===== src/rtl/jk_latch_driver.sv =====
// jk_latch_driver: sequences J/K/EN onto an external JK latch for one command
// at a time (setup -> enable pulse -> hold -> readback check). A shadow copy of
// the expected latch state is kept so the readback can be verified.
module jk_latch_driver #(
  parameter int SETUP_CYC = 1,
  parameter int PULSE_CYC = 2,
  parameter int HOLD_CYC  = 1
) (
  input  logic       clk,
  input  logic       rst_n,
  input  logic       cmd_valid,
  input  logic [1:0] cmd_op,
  output logic       cmd_ready,
  output logic       j,
  output logic       k,
  output logic       en,
  input  logic       q_in,
  input  logic       qb_in,
  output logic       done,
  output logic       q_exp,
  output logic       err,
  input  logic       err_clr
);

  localparam logic [1:0] OP_HOLD   = 2'b00;
  localparam logic [1:0] OP_RESET  = 2'b01;
  localparam logic [1:0] OP_SET    = 2'b10;
  localparam logic [1:0] OP_TOGGLE = 2'b11;

  // The counter only runs from 0 to (length-1) of the longest phase, so it
  // never has to hold the full parameter value and cannot wrap inside a state.
  localparam int MAX_SP  = (SETUP_CYC > PULSE_CYC) ? SETUP_CYC : PULSE_CYC;
  localparam int MAX_CYC = (MAX_SP > HOLD_CYC) ? MAX_SP : HOLD_CYC;
  localparam int CNT_W   = (MAX_CYC > 1) ? $clog2(MAX_CYC) : 1;

  // Last count value of each timed phase; zero-length phases are skipped
  // entirely, so their "last" value is never used.
  localparam logic [CNT_W-1:0] SETUP_LAST = CNT_W'((SETUP_CYC > 0) ? SETUP_CYC - 1 : 0);
  localparam logic [CNT_W-1:0] PULSE_LAST = CNT_W'((PULSE_CYC > 0) ? PULSE_CYC - 1 : 0);
  localparam logic [CNT_W-1:0] HOLD_LAST  = CNT_W'((HOLD_CYC > 0) ? HOLD_CYC - 1 : 0);

  typedef enum logic [2:0] {
    IDLE  = 3'd0,
    SETUP = 3'd1,
    PULSE = 3'd2,
    HOLD  = 3'd3,
    CHECK = 3'd4
  } state_e;

  state_e           state_q, state_d;
  logic [CNT_W-1:0] cnt_q, cnt_d;
  logic [1:0]       op_q, op_d;
  logic             q_exp_q, q_exp_d;
  logic             err_q, err_d;
  logic             j_q, j_d;
  logic             k_q, k_d;
  logic             en_q, en_d;
  logic             ready_q, ready_d;
  logic             done_q, done_d;
  logic             mismatch;

  assign cmd_ready = ready_q;
  assign j         = j_q;
  assign k         = k_q;
  assign en        = en_q;
  assign done      = done_q;
  assign q_exp     = q_exp_q;
  assign err       = err_q;

  // State, counter, shadow state and all output registers (async reset).
  always_ff @(posedge clk or negedge rst_n) begin
    if (!rst_n) begin
      state_q <= IDLE;
      cnt_q   <= '0;
      q_exp_q <= 1'b0;
      err_q   <= 1'b0;
      j_q     <= 1'b0;
      k_q     <= 1'b0;
      en_q    <= 1'b0;
      ready_q <= 1'b1;
      done_q  <= 1'b0;
    end else begin
      state_q <= state_d;
      cnt_q   <= cnt_d;
      q_exp_q <= q_exp_d;
      err_q   <= err_d;
      j_q     <= j_d;
      k_q     <= k_d;
      en_q    <= en_d;
      ready_q <= ready_d;
      done_q  <= done_d;
    end
  end

  // Latched command opcode; pure data, only meaningful while a command runs.
  always_ff @(posedge clk) begin
    op_q <= op_d;
  end

  // Next-state, phase counter, shadow-state update and sticky error.
  always_comb begin
    state_d = state_q;
    cnt_d   = cnt_q;
    op_d    = op_q;
    q_exp_d = q_exp_q;
    unique case (state_q)
      IDLE: begin
        if (cmd_valid && ready_q) begin
          op_d    = cmd_op;
          cnt_d   = '0;
          state_d = (SETUP_CYC > 0) ? SETUP : PULSE;
        end
      end
      SETUP: begin
        if (cnt_q == SETUP_LAST) begin
          cnt_d   = '0;
          state_d = PULSE;
        end else begin
          cnt_d = cnt_q + 1'b1;
        end
      end
      PULSE: begin
        // A toggle is given a single enable cycle so the latch flips once.
        if ((op_q == OP_TOGGLE) || (cnt_q == PULSE_LAST)) begin
          cnt_d   = '0;
          state_d = (HOLD_CYC > 0) ? HOLD : CHECK;
          unique case (op_q)
            OP_HOLD:   q_exp_d = q_exp_q;
            OP_RESET:  q_exp_d = 1'b0;
            OP_SET:    q_exp_d = 1'b1;
            OP_TOGGLE: q_exp_d = ~q_exp_q;
            default:   q_exp_d = q_exp_q;
          endcase
        end else begin
          cnt_d = cnt_q + 1'b1;
        end
      end
      HOLD: begin
        if (cnt_q == HOLD_LAST) begin
          cnt_d   = '0;
          state_d = CHECK;
        end else begin
          cnt_d = cnt_q + 1'b1;
        end
      end
      CHECK: begin
        state_d = IDLE;
      end
      default: begin
        state_d = IDLE;
      end
    endcase

    // Readback is sampled as CHECK is entered so err is visible during CHECK;
    // q_exp_d covers the zero-hold case where q_exp updates on the same edge.
    mismatch = (q_in != q_exp_d) || (qb_in != ~q_in);
    if ((state_d == CHECK) && mismatch) begin
      err_d = 1'b1;
    end else if (err_clr) begin
      err_d = 1'b0;
    end else begin
      err_d = err_q;
    end
  end

  // Output values derived from the next state so every output is a flop.
  always_comb begin
    j_d     = 1'b0;
    k_d     = 1'b0;
    en_d    = 1'b0;
    ready_d = 1'b0;
    done_d  = 1'b0;
    unique case (state_d)
      IDLE: begin
        ready_d = 1'b1;
      end
      SETUP, HOLD: begin
        j_d = op_d[1];
        k_d = op_d[0];
      end
      PULSE: begin
        j_d  = op_d[1];
        k_d  = op_d[0];
        en_d = 1'b1;
      end
      CHECK: begin
        done_d = 1'b1;
      end
      default: begin
        ready_d = 1'b0;
      end
    endcase
  end

endmodule


===== config.mk =====
export PLATFORM = ihp-sg13g2
export DESIGN_NAME = jk_latch_driver
export DESIGN_NICKNAME = d
export VERILOG_FILES = /design/src/rtl/jk_latch_driver.sv
export SDC_FILE = /design/constraint.sdc
export NUM_CORES = 1
export LEC_CHECK = 0
export BUFFER_PORTS_ARGS = -buffer_cell sg13g2_buf_2
export CORE_AREA = 22 22 85 88
export CTS_BUF_LIST = sg13g2_buf_4
export DETAILED_ROUTE_END_ITERATION = 8
export DIE_AREA = 0 0 107 110
export PLACE_DENSITY_LB_ADDON = 0.12
export SYNTH_ARGS = -nofsm -noshare
export SYNTH_HDL_FRONTEND = slang
export SYNTH_SLANG_ARGS = --single-unit

===== constraint.sdc =====
create_clock -name clk -period 0.8 [get_ports clk]
set_input_delay 0.08 -clock clk [delete_from_list [all_inputs] [get_ports clk]]
set_output_delay 0.08 -clock clk [all_outputs]
set_load 0.01 [all_outputs]

# Word-level counts from Yosys, hierarchy flattened
# Cells that the tools add are included.
# totals
register_bits,13
input_bits,8
wordCells,59
# op_classes
add_sub_neg,1
n_eq_ne,13
mux,21
bitwise_logic,2
reduce_logical,12
# ops
operator,n
"== test 3 x 2 -> 1 bit, second input constant",4
2-to-1 mux 1 bit,12
2-to-1 mux 3 bit,4
one-hot mux 3 bit (4 select lines),1
"== test 3 x 1 -> 1 bit, second input constant",2
zero test 3 bit,2
"== test 2 bit, second input constant",2
2-to-1 mux 2 bit,2
one-hot mux 1 bit (4 select lines),1
"== test 3 bit, second input constant",1
one-hot mux 1 bit (3 select lines),1
nonzero test 3 bit,1
OR reduction 3 bit,1
"== test 2 x 1 -> 1 bit, second input constant",1
logical AND 1 bit,2
zero test 2 bit,1
logical OR 1 bit,2
inequality test 1 bit,2
"inequality test 2 bit, second input constant",1
NOT 1 bit,2
AND reduction 2 bit,1
nonzero test 2 bit,1
OR reduction 2 bit,1
"adder 1 bit, second input constant",1

# Depth between registers and ports, before layout
# Gate-level depths: netlist of run 1.
# logic_depth
depth_word,8
mapped_depth,4
mapped_depth_nobuf,4

# Worst setup path before layout of run 1
# OpenSTA, ideal clock, no wires.
# synth_timing
path_kind,register -> register
start,reg state_q[2]
end,reg j_q (netlist: j)
arrival_time_ps,720
t_required_ps,683
slack_ps,-37
stages_incl_launch_ff,5
period_less_slack_ps,837
cell_sequence,dfrbpq_1 > nor3_2 > nand3_1 > mux2_1 > and2_1
# synth_rtl
item,line,source
"start, declared",50,"state_e state_q, state_d;"
"start signal, assigned",83,state_q <= state_d;
zero test 3 bit,106,unique case (state_q)
2-to-1 mux 2 bit,106,
via op_d[1],52,"logic [1:0] op_q, op_d;"
2-to-1 mux 1 bit,173,unique case (state_d)
via j_d,55,"logic j_q, j_d;"
"end signal, assigned",87,j_q <= j_d;
"end, declared",55,
# The timed path passes the listed nets, and every way through them passes these cells.
# A chain may end at the register's enable or synchronous reset.

# Worst setup path after layout of run 1
# layout_timing
start,reg state_q[2]
end,reg k_q (netlist: k)
# layout_rtl
item,line,source
zero test 3 bit,106,
2-to-1 mux 2 bit,106,
via op_d[0],52,
2-to-1 mux 1 bit,173,
via k_d,56,"logic k_q, k_d;"
"end signal, assigned",88,k_q <= k_d;
"end, declared",56,
# The timed path passes the listed nets, and every way through them passes these cells.

==> results.sh, run 1 <==
export IMPL_worstPathCellList="nor3_2 > nand3_1 > buf_4 > mux2_1 > and2_1"
export IMPL_cp_arrival_ns=0.87
export IMPL_slowest_stage="dfrbpq_2"
export IMPL_failed_checks="negative setup slack"
export IMPL_portBuffers=14
export IMPL_vdd_drop_max_mv=7.03
export IMPL_cts_hold_buf=0
export IMPL_skew_ns=0.00296
export IMPL_ys_types=22
export IMPL_r2r_cells=5
export IMPL_areaGrowthSynthToFinish_pct=35.0
export IMPL_rsz0062_at_grt="true"
export IMPL_ctsHtreeMaxLevel=1
export IMPL_worst_slack_ns=-0.0112
export IMPL_antenna_found_initial=0
export IMPL_totalWireLength_mm=2.08
export IMPL_first_global_vias=520
export IMPL_finalSetupViolCount=3
export IMPL_power_share_combinational=0.376
export IMPL_drt_drc_violations_left=0
export IMPL_ys_warn_count=1
export IMPL_cp_startpoint="state_q[2]"
export IMPL_ys_seq_area_frac=0.572
export IMPL_leakage_uw=0.173
export IMPL_cp_max_fo=3
export IMPL_drt_initial_drc_count=29
export IMPL_syn_area_per_cell_um2=18.7
export IMPL_finalCritPeriodShare=1.01
export IMPL_num_rows=17
export IMPL_clock_sinks=12
export IMPL_p_clk_frac=0.110
export IMPL_via_count=485
export IMPL_die_area_um2=11800
export IMPL_cts_tree="done"
export IMPL_wl_per_cell_um=22.6
export IMPL_cp_num_buf_inv=1
export IMPL_drv_fanout=0
export IMPL_fin_crit_ns=0.811
export IMPL_grt_pass1_wl_mm=3.28
export IMPL_power_total_uw=2520
export IMPL_clockBufferDepth=2
export IMPL_hold_class="primary input to flip-flop"
export IMPL_cts_made_buffers=3
export IMPL_cts_root_buffer="buf_4"
export IMPL_switching_share=0.267
export IMPL_r2r_start="state_q[2]"
export IMPL_final_core_util=0.343
export IMPL_p_sw_uw=675
export IMPL_nNetsFinal=101
export IMPL_finalNonFillerCells=92
export IMPL_viasPerCell=5.27
export IMPL_die_height_um=110
export IMPL_core_area_um2=4040
export IMPL_clkLatencyLatePin_ns=0.17
export IMPL_hold_viol=0
export IMPL_clk_pin_slew_worst_paths_ns=0.05
export IMPL_overflow=0
export IMPL_cp_top_family="simple AND/OR/NAND/NOR gates"
export IMPL_slew_headroom=0.920
export IMPL_crit_end="k"
export IMPL_dp_cells=86
export IMPL_rrSetupSlack_ns=-0.01
export IMPL_io_pins=15
export IMPL_die_width_um=107
export IMPL_start_kind="flip-flop"
export IMPL_hpwl_mm=1.67
export IMPL_syn_area_um2=1030
export IMPL_start_util=0.254
export IMPL_cpPeakStageDelay_ns=0.20
export IMPL_status="complete, but fails checks"
export IMPL_end_kind="flip-flop"
export IMPL_ys_ff_latch=12
export IMPL_num_tap_cells=0
export IMPL_drive_gt1_frac=0.370
export IMPL_maxCapViolCount=0
export IMPL_grtUsageTotal=0.0265
export IMPL_fillCellCount=265
export IMPL_drv_slew=0
export IMPL_dr_pass1_iters=4
export IMPL_grt_max_degree=9
export IMPL_ant_nets=0
export IMPL_diodes=0
export IMPL_fmax_mhz=1230
export IMPL_synth_cells=55
export IMPL_r2r_end="k"
export IMPL_seqPwrFrac=0.514
export IMPL_tightest_slew_ns=0.201
export IMPL_p_int_uw=1850
export IMPL_crit_type="flip-flop to flip-flop"
export IMPL_power_density_nw_per_um2=1820
export IMPL_crit_cells=5
export IMPL_gp_congestion=0.475
export IMPL_required_ns=0.86
==> routing by layer <==
| metal | up-vias | routed length [um] | track usage |
|---|---|---|---|
| Metal5 | - | 0 | 0 |
| Metal2 | 208 | 1160 | 0.0690 |
| Metal4 | 0 | 30 | 0 |
| Metal1 | 271 | - | - |
| Metal3 | 6 | 892 | 0.0401 |
==> cell type report <==
| type | count | area [um2] | share of cell area |
|---|---|---|---|
| sequential | 12 | 595 | 0.429 |
| multi-input combinational | 36 | 419 | 0.302 |
| timing repair buffer | 32 | 274 | 0.198 |
| clock buffer | 3 | 43.5 | 0.0314 |
| inverter | 6 | 34.5 | 0.0249 |
| tie | 2 | 14.5 | 0.0105 |
| clock inverter | 1 | 5.44 | 0.00393 |
==> cells in the final DEF (no fill, tap or decap), drive strengths merged, types with 2 or more instances in the layout <==
cell    Yosys  final
nor2b       4      4
nand2       3      3
or2         2      2
a21oi       4      4
mux2        3      3
nor2        2      2
a221oi      2      2
tiehi       1      2
a22oi       2      2
buf         0     35
inv         6      7
and4        2      2
and2        3      3
nand2b      2      2
nor4        2      2
dfrbpq     12     12
==> repair_timing <==
action | 4_1_cts | 5_1_grt
endpoints found under the setup margin | 4 | 8
gates resized for setup | 4 | 5
setup buffers | 2 | 0
pin swaps | 4 | 5
==> metrics by stage <==
stage	TNS, ns	setup WS, ns	hold WS [ns]	area [um2]
6_report	-0.0215	-0.0112	0.111	1390
5_1_grt	-0.243	-0.0518	0.101	1390
4_1_cts	-0.0319	-0.0152	0.105	1370
3_5_place_dp	-0.106	-0.0564	0.290	1280
3_3_place_gp	-0.165	-0.0608	0.295	1280
2_1_floorplan	0	0.00408	0.177	1040
==> power groups by stage <==
stage          Sequential (uW)  Clock [uW]  Combinational, uW
6_report                  1300         278                950
5_1_grt                   1320         315               1060
4_1_cts                   1290         288                940
3_5_place_dp              1310           0                890
3_3_place_gp              1300           0                908
2_1_floorplan             1360           0                450
==> synthesized netlist by cell type, drive strengths merged <==
cell / count / area share
mux2: 3 / 0.053
inv: 6 / 0.034
a21oi: 4 / 0.035
nor2b: 4 / 0.042
tiehi: 1 / 0.0071
nand2: 3 / 0.021
a22oi: 2 / 0.021
nor2: 2 / 0.014
nand3: 1 / 0.0088
and2: 3 / 0.027
xnor2: 1 / 0.014
a221oi: 2 / 0.028
or3: 1 / 0.012
and4: 2 / 0.028
o21ai: 1 / 0.0088
nor3: 1 / 0.016
or2: 2 / 0.018
dfrbpq: 12 / 0.57
nand2b: 2 / 0.018
nor4: 2 / 0.021
==> logic make-up after synthesis <==
family	Yosys count	synth area share
other	1	0.00707
muxes	3	0.0530
xor gates and xnor gates	1	0.0141
AOI/OAI and AO/OA	9	0.0936
DFF	12	0.572
and+or+nand+nor	23	0.226
buffers and inverters	6	0.0336
==> registers in the layout, indices dropped and copies added, names as in the netlist <==
signal	cells
cmd_ready	1
cnt_q	1
k	1
err	1
en	1
j	1
q_exp	1
op_q	2
state_q	3
==> worst register-to-register path, stage delays in order, from the launching register on <==
cell and delay [ns]:
dfrbpq_2 0.20, nor3_2 0.09, nand3_1 0.08, buf_4 0.10, mux2_1 0.14, and2_1 0.08
==> worst min path at each step <==
stage / depth (start not counted) / to / slack [ns] / start
2_1_floorplan: 0 / cmd_ready / 0.18 / rst_n
5_1_grt: 2 / op_q[1] / 0.10 / cmd_op[1]
3_5_place_dp: 2 / op_q[1] / 0.29 / cmd_op[1]
4_1_cts: 2 / op_q[1] / 0.10 / cmd_op[1]
6_report: 2 / op_q[1] / 0.11 / cmd_op[1]
3_3_place_gp: 2 / op_q[0] / 0.30 / cmd_op[0]
No activity file was read; power rests on OpenSTA's default activity.
==> run 2: changes to the inputs <==
==> constraint.sdc (replaced) <==
create_clock -name clk -period 0.9 [get_ports clk]
set_input_delay 0.09 -clock clk [delete_from_list [all_inputs] [get_ports clk]]
set_output_delay 0.09 -clock clk [all_outputs]
set_load 0.01 [all_outputs]
==> run 2 against run 1 <==
Net effect:
- the run now ends clean
- design area decreased by 7.3%
- hold slack improved by 0.018 ns
- clock skew rose by 0.0015 ns
- largest power group unchanged
==> results.sh, run 2 (synthesis results as in run 1) <==
export IMPL_die_width_um=107
export IMPL_finalSetupViolCount=0
export IMPL_cts_root_buffer="buf_4"
export IMPL_drt_drc_violations_left=0
export IMPL_diodes=0
export IMPL_clkLatencyLatePin_ns=0.17
export IMPL_whs_endpoint="op_q[0]"
export IMPL_finalCritPeriodShare=0.926
export IMPL_drive_gt1_frac=0.301
export IMPL_final_common_cell="buf_2"
export IMPL_dr_pass1_iters=4
export IMPL_seqPwrFrac=0.565
export IMPL_p_clk_frac=0.112
export IMPL_clockBufferDepth=2
export IMPL_num_tap_cells=0
export IMPL_via_count=471
export IMPL_regArea_um2=595
export IMPL_start_util=0.254
export IMPL_required_ns=0.95
export IMPL_overflow=0
export IMPL_status="complete, no violations"
export IMPL_grt_max_degree=9
export IMPL_io_pins=15
export IMPL_r2r_cells=4
export IMPL_die_height_um=110
export IMPL_worstPathCellList="mux2_1 > and4_1 > nor4_1 > a221oi_1"
export IMPL_routed_wl_metal3_um=952
export IMPL_fmax_mhz=1200
export IMPL_hpwl_mm=1.56
export IMPL_setup_tns_ns=0
export IMPL_whs_path_depth=2
export IMPL_crit_type="flip-flop to flip-flop"
export IMPL_hp_start="cmd_op[0]"
export IMPL_final_cell_mix="14 x buf_2, 10 x buf_1, 8 x dfrbpq_1, 5 x inv_1"
export IMPL_gp_congestion=0.475
export IMPL_power_total_uw=2130
export IMPL_power_density_nw_per_um2=1660
export IMPL_drv_slew=0
export IMPL_end_kind="flip-flop"
export IMPL_wl_per_cell_um=23.5
export IMPL_p_int_uw=1570
export IMPL_power_share_combinational=0.324
export IMPL_grtUsageTotal=0.0252
export IMPL_clock_sinks=12
export IMPL_slew_headroom=0.927
export IMPL_top_register="state_q"
export IMPL_tightest_slew_ns=0.183
export IMPL_hold_class="primary input to flip-flop"
export IMPL_fillCellCount=280
export IMPL_ctsHtreeMaxLevel=1
export IMPL_r2r_end="err"
export IMPL_areaGrowthSynthToFinish_pct=25.1
export IMPL_leakage_uw=0.175
export IMPL_viasPerCell=5.67
export IMPL_cts_tree="done"
export IMPL_totalWireLength_mm=1.95
export IMPL_cts_made_buffers=3
export IMPL_skew_ns=0.00447
export IMPL_ant_nets=0
export IMPL_largest_register_ffs=3
export IMPL_fin_crit_ns=0.834
export IMPL_vdd_drop_max_mv=17.8
export IMPL_portBuffers=14
export IMPL_cp_max_fo=4
export IMPL_r2r_start="op_q[1]"
export IMPL_rrSetupSlack_ns=0.07
export IMPL_switching_share=0.262
export IMPL_nNetsFinal=93
export IMPL_grt_pass1_wl_mm=3.12
export IMPL_num_rows=17
export IMPL_cpPeakStageDelay_ns=0.21
export IMPL_cp_arrival_ns=0.88
export IMPL_rsz0062_at_grt="false"
export IMPL_start_kind="flip-flop"
export IMPL_multi_input_area_um2=397
export IMPL_maxCapViolCount=0
export IMPL_wl_metal2_um=971
export IMPL_drv_fanout=0
export IMPL_finalNonFillerCells=83
export IMPL_drt_initial_drc_count=18
export IMPL_core_area_um2=4040
export IMPL_die_area_um2=11800
export IMPL_clk_pin_slew_worst_paths_ns=0.05
export IMPL_wl_metal4_um=29
export IMPL_slowest_stage="dfrbpq_2"
export IMPL_antenna_found_initial=0
export IMPL_p_sw_uw=558
export IMPL_top_regs="state_q: 3 flops, op_q: 2 flops"
export IMPL_first_global_vias=479
export IMPL_dp_cells=77
export IMPL_hold_viol=0
export IMPL_fin_hold_ws_ns=0.128
run 2: worst max-delay path: cells and delay by family, from the launching register on:
kind / cells / cell delay (ns)
compound gates: 1 / 0.10
flops: 1 / 0.21
mux: 1 / 0.16
simple gates: 2 / 0.25
run 2: worst max-delay path by stage:
| stage | slack, ns | end | startpoint |
|---|---|---|---|
| floorplan | 0.06 | j | state_q[2] |
| global placement | 0.03 | err | state_q[1] |
| detailed placement | 0.006 | err | state_q[1] |
| CTS | 0.02 | err | op_q[1] |
| global route | 0.003 | err | state_q[1] |
| finish | 0.07 | err | op_q[1] |
run 2: cell type report:
class / instances / share of cell area
Sequential cell: 12 / 0.463
Multi-Input combinational cell: 36 / 0.309
Timing Repair Buffer: 24 / 0.155
Clock buffer: 3 / 0.0339
Inverter: 6 / 0.0268
Tie cell: 2 / 0.0113
run 2: timing repair:
action,in CTS,in global routing
hold buffers,0,0
setup endpoints to repair,1,2
pin swaps,0,2
setup buffers,0,3
gates resized for setup,2,2
run 2: power by group through the flow:
stage          logic (uW)  clock network [uW]  registers, uW
3_5_place_dp          661                   0           1210
6_report              690                 238           1200
2_1_floorplan         400                   0           1200
4_1_cts               674                 244           1200
3_3_place_gp          678                   0           1200
5_1_grt               781                 268           1230
run 2: per-layer routing:
metal / vias to the layer above / track usage / part of all wire
Metal3: 5 / 0.0430 / 0.49
Metal1: 256 / - / -
Metal2: 210 / 0.0592 / 0.50
Metal4: 0 / 0 / 0.015
Metal5: - / 0 / 0
run 2: per-stage QoR:
stage               setup slack [ns]  area (um2)  utilization
CTS                           0.0194        1260        0.312
detailed placement           0.00630        1210        0.300
floorplan                     0.0627        1030            -
global placement              0.0257        1210        0.300
finish                        0.0665        1280        0.318
global route                 0.00320        1280        0.318
==> run 3: changes to the inputs <==
--- a/config.mk
+++ b/config.mk
@@ -5,11 +5,11 @@
 export SDC_FILE = /design/constraint.sdc
 export NUM_CORES = 1
 export LEC_CHECK = 0
-export BUFFER_PORTS_ARGS = -buffer_cell sg13g2_buf_2
 export CORE_AREA = 22 22 85 88
 export CTS_BUF_LIST = sg13g2_buf_4
 export DETAILED_ROUTE_END_ITERATION = 8
 export DIE_AREA = 0 0 107 110
+export DONT_BUFFER_PORTS = 1
 export PLACE_DENSITY_LB_ADDON = 0.12
 export SYNTH_ARGS = -nofsm -noshare
 export SYNTH_HDL_FRONTEND = slang
==> run 3 against run 2 <==
Net effect:
- sequential cell count stayed put
- clock skew up 0.0010 ns
- count of clock-buffer cells in the layout unchanged
- critical path depth increased by 1
- first-iteration DRC count decreased by 50%
- sequential power is essentially flat
- power is 5.4% lower
- clock power shrank 2%
==> results.sh, run 3 (synthesis results as in run 1) <==
export IMPL_status="complete, no violations"
export IMPL_grtUsageTotal=0.0240
export IMPL_r2r_cells=5
export IMPL_num_tap_cells=0
export IMPL_drv_fanout=0
export IMPL_end_kind="flip-flop"
export IMPL_wl_per_cell_um=27.8
export IMPL_drt_drc_violations_left=0
export IMPL_hold_viol=0
export IMPL_top_register="state_q"
export IMPL_grt_pass1_wl_mm=2.88
export IMPL_slew_headroom=0.927
export IMPL_maxCapViolCount=0
export IMPL_ant_nets=0
export IMPL_fillCellCount=272
export IMPL_cts_made_buffers=3
export IMPL_io_pins=15
export IMPL_final_cell_mix="8 x dfrbpq_1, 7 x buf_1, 5 x inv_1, 4 x a21oi_1, 4 x dfrbpq_2"
export IMPL_vdd_drop_max_mv=13.5
export IMPL_fin_crit_ns=0.823
export IMPL_cp_max_fo=4
export IMPL_areaGrowthSynthToFinish_pct=10.6
export IMPL_worst_slack_ns=0.0774
export IMPL_power_density_nw_per_um2=1770
export IMPL_core_area_um2=4040
export IMPL_crit_type="flip-flop to flip-flop"
export IMPL_finalSetupViolCount=0
export IMPL_cp_arrival_ns=0.87
export IMPL_antenna_found_initial=0
export IMPL_regArea_um2=595
export IMPL_power_total_uw=2020
export IMPL_leakage_uw=0.186
export IMPL_fmax_mhz=1220
export IMPL_clkLatencyLatePin_ns=0.17
export IMPL_drt_initial_drc_count=9
export IMPL_drive_gt1_frac=0.167
export IMPL_cts_hold_buf=0
export IMPL_portBuffers=0
export IMPL_dp_slack_ns=0.0543
export IMPL_largest_register_ffs=3
export IMPL_slowest_stage="dfrbpq_2"
export IMPL_hold_class="primary input to async pin"
export IMPL_grt_max_degree=11
export IMPL_overflow=0
export IMPL_die_width_um=107
export IMPL_worstPathCellList="buf_1 > nand2b_1 > a21oi_1 > a22oi_1 > nor2_1"
export IMPL_via_count=424
export IMPL_cpPeakStageDelay_ns=0.21
export IMPL_start_kind="flip-flop"
export IMPL_multi_input_area_um2=397
export IMPL_drv_slew=0
export IMPL_clockBufferDepth=2
export IMPL_num_rows=17
export IMPL_die_height_um=110
export IMPL_dr_pass1_iters=3
export IMPL_tightest_slew_ns=0.184
export IMPL_clock_sinks=12
export IMPL_first_global_vias=453
export IMPL_cts_root_buffer="buf_4"
export IMPL_final_common_cell="dfrbpq_1"
export IMPL_start_util=0.254
export IMPL_totalWireLength_mm=1.84
export IMPL_diodes=0
export IMPL_finalCritPeriodShare=0.914
export IMPL_skew_ns=0.00551
export IMPL_viasPerCell=6.42
export IMPL_gp_congestion=0.469
export IMPL_clk_pin_slew_worst_paths_ns=0.05
export IMPL_hpwl_mm=1.47
export IMPL_nNetsFinal=76
export IMPL_top_regs="state_q: 3 flops, op_q: 2 flops"
export IMPL_rsz0062_at_grt="false"
export IMPL_ctsHtreeMaxLevel=1
export IMPL_die_area_um2=11800
export IMPL_setup_tns_ns=0
export IMPL_cts_tree="done"
export IMPL_required_ns=0.95
## run 3: timing repair
action                     CTS  global route
setup buffers                0             1
resized for setup            0             4
setup endpoints to repair    0             5
## run 3: cell type report
cell class / count / area share
Timing Repair Buffer: 7 / 0.0447
Multi-Input combinational cell: 36 / 0.350
Tie cell: 2 / 0.0128
Inverter: 6 / 0.0304
Clock buffer: 3 / 0.0383
Sequential cell: 12 / 0.524
## run 3: routing by layer
metal	up-vias	global-route usage	share of wire	wire length, um
Metal1	222	-	-	-
Metal5	-	0	0	0
Metal4	0	0	0.0027	5
Metal3	2	0.0411	0.49	904
Metal2	200	0.0564	0.50	925
## run 3: critical path, delay by kind of cell (launching register included)
kind,cells,cell delay [ns]
flip-flops,1,0.21
AO/OA/AOI/OAI,2,0.24
AND/OR/NAND/NOR,2,0.14
buffers and inverters,1,0.11
## run 3: power breakdown
part	internal (uW)	switching [uW]
Clock	123	111
Sequential	1070	123
Combinational	303	283
Total	1500	518
## run 3: path summary, 6_finish.rpt
| path | start | slack, ns | end |
|---|---|---|---|
| max | state_q[1] | 0.08 | en |
| min | rst_n | 0.01 | state_q[0] |
| max reg2reg | state_q[1] | 0.08 | en |
| min reg2reg | state_q[0] | 0.32 | cnt_q |
| max in group asynchronous | rst_n | 0.86 | j |
| min in group clk | cmd_op[1] | 0.06 | op_q[1] |
## run 3: through the flow
stage / std cells / utilization / hold slack (ns) / area, um2
after floorplan: 56 / - / 0.187 / 1030
after global placement: 62 / 0.267 / 0.195 / 1080
after detailed placement: 62 / 0.267 / 0.196 / 1080
after CTS: 65 / 0.278 / 0.0138 / 1120
after global routing: 66 / 0.281 / 0.00607 / 1140
final: 66 / 0.281 / 0.0109 / 1140
